### src/rtl/conv_subblock_reader.sv
// Drains the d0/d1/d2 subblock FIFOs in lockstep and emits one {d2,d1,d0} symbol per coded bit.
// Optional statistics outputs (blk_count, stall_cycles) are enabled with SUBBLOCK_READER_STATS_EN.
module conv_subblock_reader #(
    parameter int K_SHORT = 40,
    parameter int K_LONG  = 6144,
    parameter int CNT_W   = 13
) (
    input  logic       clk,
    input  logic       reset,
    input  logic       computation_done,
    input  logic       code_block_length,
    input  logic       empty0,
    input  logic       empty1,
    input  logic       empty2,
    input  logic [7:0] q0,
    input  logic [7:0] q1,
    input  logic [7:0] q2,
    output logic       rdreq_subblock,
    output logic [2:0] sym,
    output logic       sym_valid,
    input  logic       sym_ready,
    output logic       sym_last,
    output logic       block_done,
    output logic       busy
`ifdef SUBBLOCK_READER_STATS_EN
    ,
    output logic [15:0] blk_count,
    output logic [15:0] stall_cycles
`endif
);

    typedef enum logic [2:0] {
        S_IDLE,
        S_FETCH,
        S_LOAD,
        S_SHIFT,
        S_DONE
    } state_t;

    state_t           r_state;
    state_t           w_next;
    logic [CNT_W-1:0] r_k;
    logic [CNT_W-1:0] r_cnt;
    logic [CNT_W-1:0] w_cnt_inc;
    logic [2:0]       r_idx;
    logic [7:0]       r_sr0;
    logic [7:0]       r_sr1;
    logic [7:0]       r_sr2;
    logic             w_any_empty;
    logic             w_accept;
    logic             w_start;

    assign w_any_empty = empty0 | empty1 | empty2;
    assign w_accept    = (r_state == S_SHIFT) && sym_ready;
    assign w_start     = (r_state == S_IDLE) && computation_done;
    assign w_cnt_inc   = r_cnt + CNT_W'(1);

    // NOTE: every signal assigned in always_comb gets a default first so no latch is inferred.
    always_comb begin
        w_next = r_state;
        case (r_state)
            S_IDLE:  if (computation_done) w_next = S_FETCH;
            S_FETCH: if (!w_any_empty)     w_next = S_LOAD;
            S_LOAD:  w_next = S_SHIFT;
            S_SHIFT: begin
                // The block length is a multiple of 8, so completion can only occur on a byte boundary.
                if (w_accept && (r_idx == 3'd0)) begin
                    w_next = (w_cnt_inc == r_k) ? S_DONE : S_FETCH;
                end
            end
            S_DONE:  w_next = S_IDLE;
            default: w_next = S_IDLE;
        endcase
    end

    // NOTE: state is updated with non-blocking assignments so every register samples pre-edge values.
    always_ff @(posedge clk) begin
        if (reset) begin
            r_state <= S_IDLE;
            r_k     <= '0;
            r_cnt   <= '0;
            r_idx   <= '0;
        end else begin
            r_state <= w_next;
            if (w_start) begin
                r_k   <= code_block_length ? CNT_W'(K_LONG) : CNT_W'(K_SHORT);
                r_cnt <= '0;
            end
            if (r_state == S_LOAD) begin
                r_idx <= 3'd7;
            end else if (w_accept) begin
                r_cnt <= w_cnt_inc;
                r_idx <= r_idx - 3'd1;
            end
        end
    end

    // NOTE: the shift registers are pure datapath and are not reset; sym is gated by state instead.
    always_ff @(posedge clk) begin
        if (r_state == S_LOAD) begin
            r_sr0 <= q0;
            r_sr1 <= q1;
            r_sr2 <= q2;
        end
    end

    always_comb begin
        rdreq_subblock = (r_state == S_FETCH) && !w_any_empty;
        sym_valid      = (r_state == S_SHIFT);
        sym            = sym_valid ? {r_sr2[r_idx], r_sr1[r_idx], r_sr0[r_idx]} : 3'd0;
        sym_last       = sym_valid && (r_cnt == (r_k - CNT_W'(1)));
        block_done     = (r_state == S_DONE);
        busy           = (r_state == S_FETCH) || (r_state == S_LOAD) || (r_state == S_SHIFT);
    end

`ifdef SUBBLOCK_READER_STATS_EN
    logic [15:0] r_blk_count;
    logic [15:0] r_stall_cycles;

    always_ff @(posedge clk) begin
        if (reset) begin
            r_blk_count    <= '0;
            r_stall_cycles <= '0;
        end else begin
            if (r_state == S_DONE) begin
                r_blk_count <= r_blk_count + 16'd1;
            end
            // Stall counter restarts with each block and saturates rather than wrapping.
            if (w_start) begin
                r_stall_cycles <= '0;
            end else if ((r_state == S_FETCH) && w_any_empty && (r_stall_cycles != 16'hFFFF)) begin
                r_stall_cycles <= r_stall_cycles + 16'd1;
            end
        end
    end

    assign blk_count    = r_blk_count;
    assign stall_cycles = r_stall_cycles;
`endif

endmodule
### config.mk
export PLATFORM = asap7
export DESIGN_NAME = conv_subblock_reader
export DESIGN_NICKNAME = d
export VERILOG_FILES = /design/src/rtl/conv_subblock_reader.sv
export SDC_FILE = /design/constraint.sdc
export NUM_CORES = 1
export LEC_CHECK = 0
export BUFFER_PORTS_ARGS = -buffer_cell BUFx2_ASAP7_75t_R
export CAP_MARGIN = 10
export CORE_MARGIN = 2
export CORE_UTILIZATION = 45
export CORNER = TC
export DETAILED_ROUTE_END_ITERATION = 8
export GPL_ROUTABILITY_DRIVEN = 0
export PLACE_DENSITY_LB_ADDON = 0.08
export SYNTH_ARGS = -nofsm -noshare
export SYNTH_HDL_FRONTEND = slang
export SYNTH_SLANG_ARGS = --single-unit
### constraint.sdc
# times in ps, capacitances in fF
create_clock -name clk -period 440 [get_ports clk]
set_input_delay 44 -clock clk [delete_from_list [all_inputs] [get_ports clk]]
set_output_delay 44 -clock clk [all_outputs]
set_load 3 [all_outputs]
## Yosys cells after proc, flatten, opt, wreduce, memory -nomap -nowiden

Index checks and enable logic that the tools add are counted.

| storage, ports and cells | value |
|---|---|
| bits in registers | 56 |
| bits of input ports | 32 |
| output and inout port bits | 8 |
| logic and storage cells | 52 |

| operators by class | value |
|---|---|
| $add $sub $neg | 3 |
| magnitude comparators | 1 |
| equality and inequality tests | 9 |
| mux-type cells | 18 |
| bitwise operators | 2 |
| reduce and logical (&&, ||, !) cells | 12 |

Operator list:

| kind | count |
|---|---|
| $mux W13 | 4 |
| $eq A13 B13 Y1 | 2 |
| $mux W3 | 7 |
| $add A13 B1 Y13 const B | 1 |
| $sub A13 B1 Y13 const B | 1 |
| $pmux W3 S4 | 1 |
| $bmux W1 S3 | 3 |
| $eq A3 B2 Y1 const B | 2 |
| $logic_not A3 Y1 | 2 |
| $logic_and A1 B1 Y1 | 5 |
| $lt A3 B4 Y1 const B | 1 |
| $ne A2 B2 Y1 const B | 2 |
| $eq A3 B1 Y1 const B | 1 |
| $eq A3 B3 Y1 const B | 1 |
| $mux W1 | 3 |
| $reduce_and A3 Y1 | 1 |
| $sub A3 B1 Y3 const B | 1 |
| $logic_or A1 B1 Y1 | 2 |
| $ne A2 B1 Y1 const B | 1 |
| $or A1 B1 Y1 | 2 |
| $reduce_bool A2 Y1 | 1 |
| $logic_not A1 Y1 | 1 |

## Depth between registers and ports, before layout

Gate-level depths: netlist of the first run.

| depth | value |
|---|---|
| word-level depth | 5 |
| depth in mapped cells | 8 |
| mapped depth without buffers | 7 |

## Worst setup path before layout of the first run

Ideal clock, no wire load.

| timing path | value |
|---|---|
| path kind | register to register |
| from | register r_cnt[0] |
| to | register r_state[2] |
| setup time | 20.5 ps |
| data arrival time | 297.8 ps |
| required time | 419.5 ps |
| slack | 121.7 ps |
| cell stages (with the launch flop) | 8 |
| path buffers | 1 |
| clock period less this slack | 318.3 ps |
| cells stage by stage | DFFHQNx1 > OR4x1 > BUFx6f > OR3x2 > OA21x2 > OR4x1 > NOR3x2 > AND4x2 |

| between the ends | value |
|---|---|
| cells in the longest elaborated chain, start to end | 5 |

Ends and longest elaborated chain:

| item | RTL line | RTL |
|---|---|---|
| from (decl) | 43 | `logic [CNT_W-1:0] r_cnt;` |
| from (signal assigned) | 92 | `r_cnt <= w_cnt_inc;` |
| $add A13 B1 Y13 | 56 | `assign w_cnt_inc = r_cnt + CNT_W'(1);` |
| $eq A13 B13 Y1 | 68 | `w_next = (w_cnt_inc == r_k) ? S_DONE : S_FETCH;` |
| $mux W3 | 68 |  |
| $mux W3 | 67 | `if (w_accept && (r_idx == 3'd0)) begin` |
| $pmux W3 S4 | 61 | `case (r_state)` |
| to (signal assigned) | 84 | `r_state <= w_next;` |
| to (decl) | 40 | `state_t r_state;` |

No other way between the ends. The select of a mux whose other input is x is not followed.
A chain may end at the register's enable or synchronous reset.

## Worst setup path in the final report of the first run

| timing path | value |
|---|---|
| from | register r_cnt[0] |
| to | output port sym_last |

| between the ends | value |
|---|---|
| cells in the longest elaborated chain, start to end | 2 |

Ends and longest elaborated chain:

| item | RTL line | RTL |
|---|---|---|
| $eq A13 B13 Y1 | 111 | `sym_last = sym_valid && (r_cnt == (r_k - CNT_W'(1)));` |
| $logic_and A1 B1 Y1 | 111 |  |
| to (decl) | 22 | `output logic sym_last,` |

No other way between the ends.

==> qor.txt, run 1 <==
status - complete, no violations
Final setup viols - 0
Fmax achieved - 2350 MHz
Final Cycle Share - 96.7%
dpl hpwl - 447 µm
P_leak - 33.8 nW
Clock Path Buffers - 2
CP dominant cell by count - OR4x1
unrepaired setup endpoints after global routing - false
top cells by count, synth - 45 x DFFHQNx1, 30 x INVx1, 30 x NOR2x1
layout net count - 352
Seq cells post-synth - 45
dpl cell area - 37.7 µm²
final slew viol count - 0
clock sink count - 45
syn_nets - 305
number of remaining DRC errors - 0
core area - 71.9 µm²
Detailed Route WL - 604 µm
Vias - 2299
syn avg cell area - 0.124 µm²
Critical Path RT - 396 ps
most area-consuming cells after synthesis - DFFHQNx1 39%, NOR2x1 7.7%, AO21x1 7.5%
ys flop type - DFFHQNx1
Die H - 12.7 µm
first-pass GRT wire length - 986 µm
number of port buffers - 39
post-route antenna net violation count - 0
worst skew pair latency - 54 ps
post-route setup TNS - 0 ps
top-count cell post-synth - DFFHQNx1
critical path type - reg -> out
placed cells - 364
CP max stage cell - OR4x1
n_diodes - 0
GRT Total Usage - 4.53%
pwr/cell area - 9410 nW/µm²
Synth top area share - 38.7%
die width - 12.7 µm
1st-pass router iterations - 3
Multi-input gate area - 18.3 µm²
CP peak stage delay - 76 ps
YS warnings - 1
vias in the first global route - 2211
max cap viols - 0
worst hold path type - in -> reg
I/O pin cnt - 40
final hold vios - 0
Via density - 6.00
Die Area - 161 µm²
Site Rows - 31
DRT iter0 DRCs - 78
share of cells above drive strength 1 - 36.1%
Initial Util - 47.1%
register area share after synthesis - 38.7%
largest net degree at the start of global routing - 36
crit-path cells - OR4x1 > OR3x2 > OA21x2 > OR4x1 > NOR3x2 > BUFx2
number of gates resized after CTS - 0
CP Capture Type - output port
post-route cell area - 39.4 µm²
Total Power - 371 µW
Worst-path clk slew - 41 ps
non-filler instance count after layout - 383
worst slew pin tran - 109 ps
CTS tree - built
Final Skew - 4.79 ps
Remaining Overflow, GRT - 0
Fill cells - 408
Synth Instances - 273
CP max FO - 10
Layout Utilization - 54.8%
Num CTS Buffers - 5
cell taking the most area after synthesis - DFFHQNx1
startpoint types - flop
asr flop ratio synth - 0%
area grow syn2layout - 16.3%
max_slew headroom - 65.9%
minimum clock period - 425 ps
Synth Cell Area - 33.9 µm²
worst vdd ir - 0.00185 V
Setup Buffers After CTS - 0
Arr. time, crit path - 381 ps
Root Buffer - BUFx2
register area - 13.1 µm²
WL/cell - 1.58 µm
CTS H-Tree Depth - 2
Netlist cell types - 31
[metal layers]
layer	vias to the layer above	routed length, µm	global-route usage [%]
M1	1017	-	-
M2	1171	249	9.32
M3	82	281	8.84
M4	29	40	2.15
M5	0	32	1.83
M6	0	0	0
M7	-	0	0
[power breakdown]
group | total, mW | internal [mW] | switching, mW | leakage, nW
Clock | 0.0712 | 0.0328 | 0.0384 | 1.02
Sequential | 0.198 | 0.174 | 0.0243 | 10.1
Combinational | 0.101 | 0.0613 | 0.0395 | 22.7
[path summary, 6_finish.rpt]
| path | slack (ps) | from | cells past startpoint | to |
|---|---|---|---|---|
| setup / recovery | 15 | r_cnt[0]$_SDFF_PP0_ | 6 | sym_last |
| hold / removal | 2 | q0[7] | 2 | r_sr0[7]$_DFFE_PP_ |
| setup reg to reg | 92 | r_cnt[0]$_SDFF_PP0_ | 6 | r_state[2]$_SDFFE_PP0P_ |
| hold reg to reg | 65 | r_cnt[10]$_SDFF_PP0_ | 1 | r_cnt[10]$_SDFF_PP0_ |
[cells in the final DEF, fill, tap and decap left out, types with 2 or more instances in the layout]
cell type / netlist / routed
AO21x1: 29 / 29
AND4x1: 3 / 3
OAI21x1: 2 / 2
BUFx3: 1 / 3
OR2x2: 5 / 5
OR3x2: 2 / 2
INVx1: 30 / 30
XNOR2x2: 6 / 6
DFFHQNx1: 45 / 45
BUFx2: 11 / 56
AND2x2: 6 / 6
OA211x2: 16 / 16
BUFx10: 0 / 2
NOR2x1: 30 / 30
OR3x1: 17 / 17
OR4x1: 5 / 5
AND3x1: 16 / 16
NOR3x1: 2 / 2
OA21x2: 14 / 14
NAND2x1: 19 / 19
AOI21x1: 3 / 3
[repair_timing]
item | CTS | global route
hold buffers | 1 | 10
endpoints found under the setup margin | 0 | 0
hold endpoints to repair | 1 | 10
[per-stage QoR]
step,hold WS [ps],setup WS [ps]
4_1_cts,0.312,14.1
3_5_place_dp,66.1,82.0
5_1_grt,0.110,2.88
3_3_place_gp,66.1,83.6
2_1_floorplan,41.2,122
6_report,2.12,14.7
[cell families (layout without fill, tap and decap cells)]
group	count (synthesis)	count (layout)	synth area share [%]
compound gates	68	68	21.0
xor+xnor	7	7	3.31
buf+inv	44	92	7.10
flops	45	45	38.7
simple gates	109	109	29.9
[area by class of cell]
class                   count  area share (%)
multi-input cells         184            46.6
inverters                  31            3.48
flip-flops and latches     45            33.3
well taps                  62            4.59
clock buffers               8            2.15
repair buffers             53            9.92
[sequential cells by signal, indices dropped and copies added, names as in the netlist]
register,flops
r_sr0,8
r_cnt,13
r_k,2
r_state,3
r_sr1,8
r_sr2,8
r_idx,3
[worst max-delay path: cells and delay by family (launching register included)]
kind                   cells  cell delay, ps
AND/OR/NAND/NOR            4             201
flip-flops                 1              76
AO/OA/AOI/OAI              1              22
buffers and inverters      1              25
Note: power is estimated with default switching activity, not from simulation.
==> run 2, diff against run 1 <==
--- a/config.mk
+++ b/config.mk
@@ -10,6 +10,7 @@
 export CORE_MARGIN = 2
 export CORE_UTILIZATION = 45
 export CORNER = TC
+export CTS_BUF_LIST = BUFx2_ASAP7_75t_R
 export DETAILED_ROUTE_END_ITERATION = 8
 export GPL_ROUTABILITY_DRIVEN = 0
 export PLACE_DENSITY_LB_ADDON = 0.08
==> run 2 against run 1 <==
Sequential share of layout area is 0.31 points lower. Sequential cell count stayed put. Worst hold slack better by 1.4 ps. Final cell count is 2.3% higher. Global-route usage is 0.098 points higher. Total power is 4.5% lower. Register-to-register slack hardly changed. First-iteration DRC count is 1.3% lower. Critical path type unchanged. Critical endpoint unchanged. Largest cell class unchanged. Highest routed layer unchanged.
==> qor.txt, run 2 (same netlist as run 1, synthesis figures left out) <==
status - complete, no violations
CP max stage cell - OR4x1
P_leak - 33.9 nW
worst vdd ir - 0.00180 V
Num CTS Buffers - 5
Setup Buffers After CTS - 0
die width - 12.7 µm
area grow syn2layout - 17.4%
layout net count - 361
share of cells above drive strength 1 - 37.9%
Remaining Overflow, GRT - 0
Arr. time, crit path - 379 ps
Final Skew - 5.10 ps
vias in the first global route - 2264
Die H - 12.7 µm
Via density - 5.97
commonest cells after routing, fill and taps aside - 65 x BUFx2, 45 x DFFHQNx1, 30 x INVx1, 30 x NOR2x1, 29 x AO21x1
Vias - 2341
Final Cycle Share - 96.2%
Critical Path RT - 396 ps
worst skew pair latency - 55 ps
critical path type - reg -> out
max reg flops - 13
max cap viols - 0
DRT iter0 DRCs - 77
clock sink count - 45
GRT Total Usage - 4.63%
Root Buffer - BUFx2
CP Capture Type - output port
CP dominant cell by count - OR4x1
Total Power - 354 µW
Worst-path clk slew - 41 ps
startpoint types - flop
M4 WL - 37 µm
n_diodes - 0
WP buf/inv - 1
Clock Path Buffers - 2
placed cells - 364
Worst Reg-to-Reg Cells - 7
M2 WL - 251 µm
worst slew pin tran - 108 ps
crit-path cells - OR4x1 > OR3x2 > OA21x2 > OR4x1 > NOR3x2 > BUFx2
largest net degree at the start of global routing - 36
Biggest register - r_cnt
r2r startpoint - r_state[2]$_SDFFE_PP0P_
worst hold start - q1[1]
WL/cell - 1.55 µm
non-filler instance count after layout - 392
Hold Path Stages - 2
CTS H-Tree Depth - 2
worst hold path type - in -> reg
number of remaining DRC errors - 0
pwr/cell area - 8900 nW/µm²
Final setup viols - 0
Site Rows - 31
worst reg2reg endpoint - r_cnt[8]$_SDFF_PP0_
minimum clock period - 423 ps
Detailed Route WL - 607 µm
most common cell after layout, fill and taps aside - BUFx2
R2R setup slack - 93 ps
CP max FO - 10
dpl hpwl - 447 µm
number of port buffers - 39
post-route antenna net violation count - 0
WHS Endpoint - r_sr1[1]$_DFFE_PP_
Final Hold Slack - 3.52 ps
Fmax achieved - 2360 MHz
CP peak stage delay - 76 ps
final slew viol count - 0
Initial Util - 47.1%
Layout Utilization - 55.3%
M3 WL - 282 µm
1st-pass router iterations - 3
Die Area - 161 µm²
first-pass GRT wire length - 1010 µm
max_slew headroom - 66.4%
unrepaired setup endpoints after global routing - false
Crit path max-delay family - simple AND/OR/NAND/NOR gates
I/O pin cnt - 40
post-route setup TNS - 0 ps
final hold vios - 0
core area - 71.9 µm²
CTS tree - built
## run 2: cell count changes in the layout (fill, tap and decap cells not counted), sizes merged
cell | previous run | this run
BUF | 61 | 68
INV | 31 | 33
## run 2: area by class of cell
cell class	count	area [µm²]
Fill cell	408	32.1
Multi-Input combinational cell	184	18.3
Sequential cell	45	13.1
Timing Repair Buffer	62	4.56
Tap cell	62	1.81
Inverter	31	1.37
Clock buffer	6	0.437
Clock inverter	2	0.117
## run 2: worst max-delay path by stage
stage                     slack (ps)           startpoint                       to  cells past startpoint
final                             17  r_cnt[0]$_SDFF_PP0_                 sym_last                      6
after global routing               4  r_cnt[0]$_SDFF_PP0_                 sym_last                      6
after CTS                         15  r_cnt[0]$_SDFF_PP0_                 sym_last                      6
after detailed placement          82  r_cnt[0]$_SDFF_PP0_                 sym_last                      6
after global placement            84  r_cnt[0]$_SDFF_PP0_                 sym_last                      6
after floorplan                  122  r_cnt[0]$_SDFF_PP0_  r_state[2]$_SDFFE_PP0P_                      7
## run 2: repair_timing
action,in CTS,in global routing
hold buffers,10,10
resized for setup,0,0
hold endpoints to repair,10,10
## run 2: worst register-to-register path, delay by kind of cell (launching register included)
family	cells	stage delay [ps]
simple gates	4	170
buf+inv	2	47
xor+xnor	1	38
flops	1	82
## run 2: layer usage
| layer | share of wire, % | vias to the layer above | track usage (%) |
|---|---|---|---|
| M3 | 46 | 73 | 9.02 |
| M1 | - | 1035 | - |
| M5 | 5.8 | 0 | 2.15 |
| M2 | 41 | 1203 | 9.54 |
| M4 | 6.1 | 30 | 1.90 |
| M7 | 0 | - | 0 |
| M6 | 0 | 0 | 0 |
## run 2: per-stage QoR
stage          setup slack [ps]  area [µm²]
2_1_floorplan               122        33.9
3_3_place_gp               83.6        37.7
3_5_place_dp               82.0        37.7
4_1_cts                    14.7        39.0
5_1_grt                    3.51        39.8
6_report                   16.7        39.8
## run 2: report_power, final
part	switching (mW)	leakage, nW	internal, mW	total [mW]
sequential	0.0242	10.1	0.174	0.198
combinational	0.0399	23.3	0.0623	0.102
clock	0.0382	0.512	0.0150	0.0532
==> run 3, diff against run 2 <==
--- a/config.mk
+++ b/config.mk
@@ -10,7 +10,7 @@
 export CORE_MARGIN = 2
 export CORE_UTILIZATION = 45
 export CORNER = TC
-export CTS_BUF_LIST = BUFx2_ASAP7_75t_R
+export CTS_BUF_LIST = BUFx4_ASAP7_75t_R
 export DETAILED_ROUTE_END_ITERATION = 8
 export GPL_ROUTABILITY_DRIVEN = 0
 export PLACE_DENSITY_LB_ADDON = 0.08
==> run 3 against run 2 <==
Core utilization fell by 1.8 points. Total power grew 2.3%. Clock skew decreased by 1.9 ps. First-iteration DRC count down 35%. Count of clock-buffer cells in the layout stayed put. Sequential power about the same. Clock power is 20% higher. Design area fell by 3.2%. Worst setup slack better by 1.7 ps. Maximum frequency increased by 0.41%. Register-to-register slack gained 6 ps. Critical endpoint unchanged. Largest power group unchanged.
==> qor.txt, run 3 (same netlist as run 1, synthesis figures left out) <==
GR Util M2 - 9.26%
die width - 12.7 µm
final hold vios - 0
CP max FO - 10
Layout Utilization - 53.5%
startpoint types - flop
post-route antenna net violation count - 0
pwr/cell area - 9410 nW/µm²
Detailed Route WL - 589 µm
minimum clock period - 422 ps
DRT iter0 DRCs - 50
Vias - 2217
share of cells above drive strength 1 - 33.9%
max_slew headroom - 66.2%
unrepaired setup endpoints after global routing - false
WHS Endpoint - r_k[11]$_SDFFE_PP0P_
critical path type - reg -> out
GRT Total Usage - 4.56%
area grow syn2layout - 13.6%
number of remaining DRC errors - 0
P_leak - 32.9 nW
worst hold start - reset
Setup Buffers After CTS - 0
1st-pass router iterations - 3
CTS H-Tree Depth - 2
Worst-path clk slew - 25 ps
CTS tree - built
worst skew pair latency - 56 ps
Final Cycle Share - 95.8%
Site Rows - 31
I/O pin cnt - 40
worst hold path type - in -> reg
grt M3 use - 8.84%
Fmax achieved - 2370 MHz
number of gates resized after CTS - 0
Post-CTS Hold Fix Bufs - 0
Via density - 5.96
Critical Path RT - 396 ps
dpl cell area - 37.7 µm²
M2 WL - 238 µm
Arr. time, crit path - 378 ps
post-route setup TNS - 0 ps
M4 WL - 43 µm
Final Skew - 3.22 ps
max cap viols - 0
Die H - 12.7 µm
M3 WL - 274 µm
most common cell after layout, fill and taps aside - DFFHQNx1
worst slew pin tran - 108 ps
n_diodes - 0
Biggest register - r_cnt
status - complete, no violations
Initial Util - 47.1%
final slew viol count - 0
WL/cell - 1.58 µm
first-pass GRT wire length - 988 µm
commonest cells after routing, fill and taps aside - 45 x DFFHQNx1, 39 x BUFx2, 30 x INVx1, 30 x NOR2x1, 29 x AO21x1
Remaining Overflow, GRT - 0
r2r startpoint - r_state[2]$_SDFFE_PP0P_
Hold Path Stages - 2
vias in the first global route - 2213
dpl hpwl - 447 µm
Clock Path Buffers - 2
Final setup viols - 0
worst reg2reg endpoint - r_cnt[8]$_SDFF_PP0_
core area - 71.9 µm²
R2R setup slack - 98 ps
Num CTS Buffers - 5
Die Area - 161 µm²
CP Capture Type - output port
Worst Reg-to-Reg Cells - 7
largest net degree at the start of global routing - 36
M4 Usage GRT - 2.15%
worst vdd ir - 0.00199 V
layout net count - 341
Root Buffer - BUFx4
max reg flops - 13
post-route cell area - 38.5 µm²
global routing's busiest layer - M2
clock sink count - 45
number of port buffers - 39
[run 3: worst max-delay path by stage]
stage | end | slack, ps | start | cells after the start
after detailed placement | sym_last | 82 | r_cnt[0]$_SDFF_PP0_ | 6
after global placement | sym_last | 84 | r_cnt[0]$_SDFF_PP0_ | 6
after global routing | sym_last | 7 | r_cnt[0]$_SDFF_PP0_ | 6
after CTS | sym_last | 17 | r_cnt[0]$_SDFF_PP0_ | 6
after floorplan | r_state[2]$_SDFFE_PP0P_ | 122 | r_cnt[0]$_SDFF_PP0_ | 7
final | sym_last | 18 | r_cnt[0]$_SDFF_PP0_ | 6
[run 3: area by class of cell]
type | count | area [µm²]
timing repair buffer | 42 | 3.11
tap | 62 | 1.81
sequential | 45 | 13.1
clock inverter | 2 | 0.117
clock buffer | 6 | 0.612
multi-input combinational | 184 | 18.3
fill | 411 | 33.4
inverter | 31 | 1.37
[run 3: stage by stage]
stage	total power, mW	hold slack (ps)	setup WS, ps	cells
finish	0.362	2.24	18.4	372
global route	0.376	0.600	7.12	372
CTS	0.365	1.66	17.2	372
detailed placement	0.304	66.1	82.0	364
global placement	0.304	66.1	83.6	364
floorplan	0.292	41.2	122	273
[run 3: layer usage]
layer	vias to the layer above	share of wire, %
M7	-	0
M4	31	7.3
M1	995	-
M5	0	5.4
M2	1115	40
M6	0	0
M3	76	47
[run 3: where the power goes]
part	internal [mW]	switching (mW)	leakage [nW]	total [mW]
Clock	0.0258	0.0382	0.819	0.0641
Combinational	0.0601	0.0391	21.9	0.0992
Sequential	0.175	0.0242	10.1	0.199
[run 3: critical path, cell delays in order, from the launching register on]
cell and delay, ps:
DFFHQNx1 71, OR4x1 77, OR3x2 57, OA21x2 22, OR4x1 50, NOR3x2 17, BUFx2 25
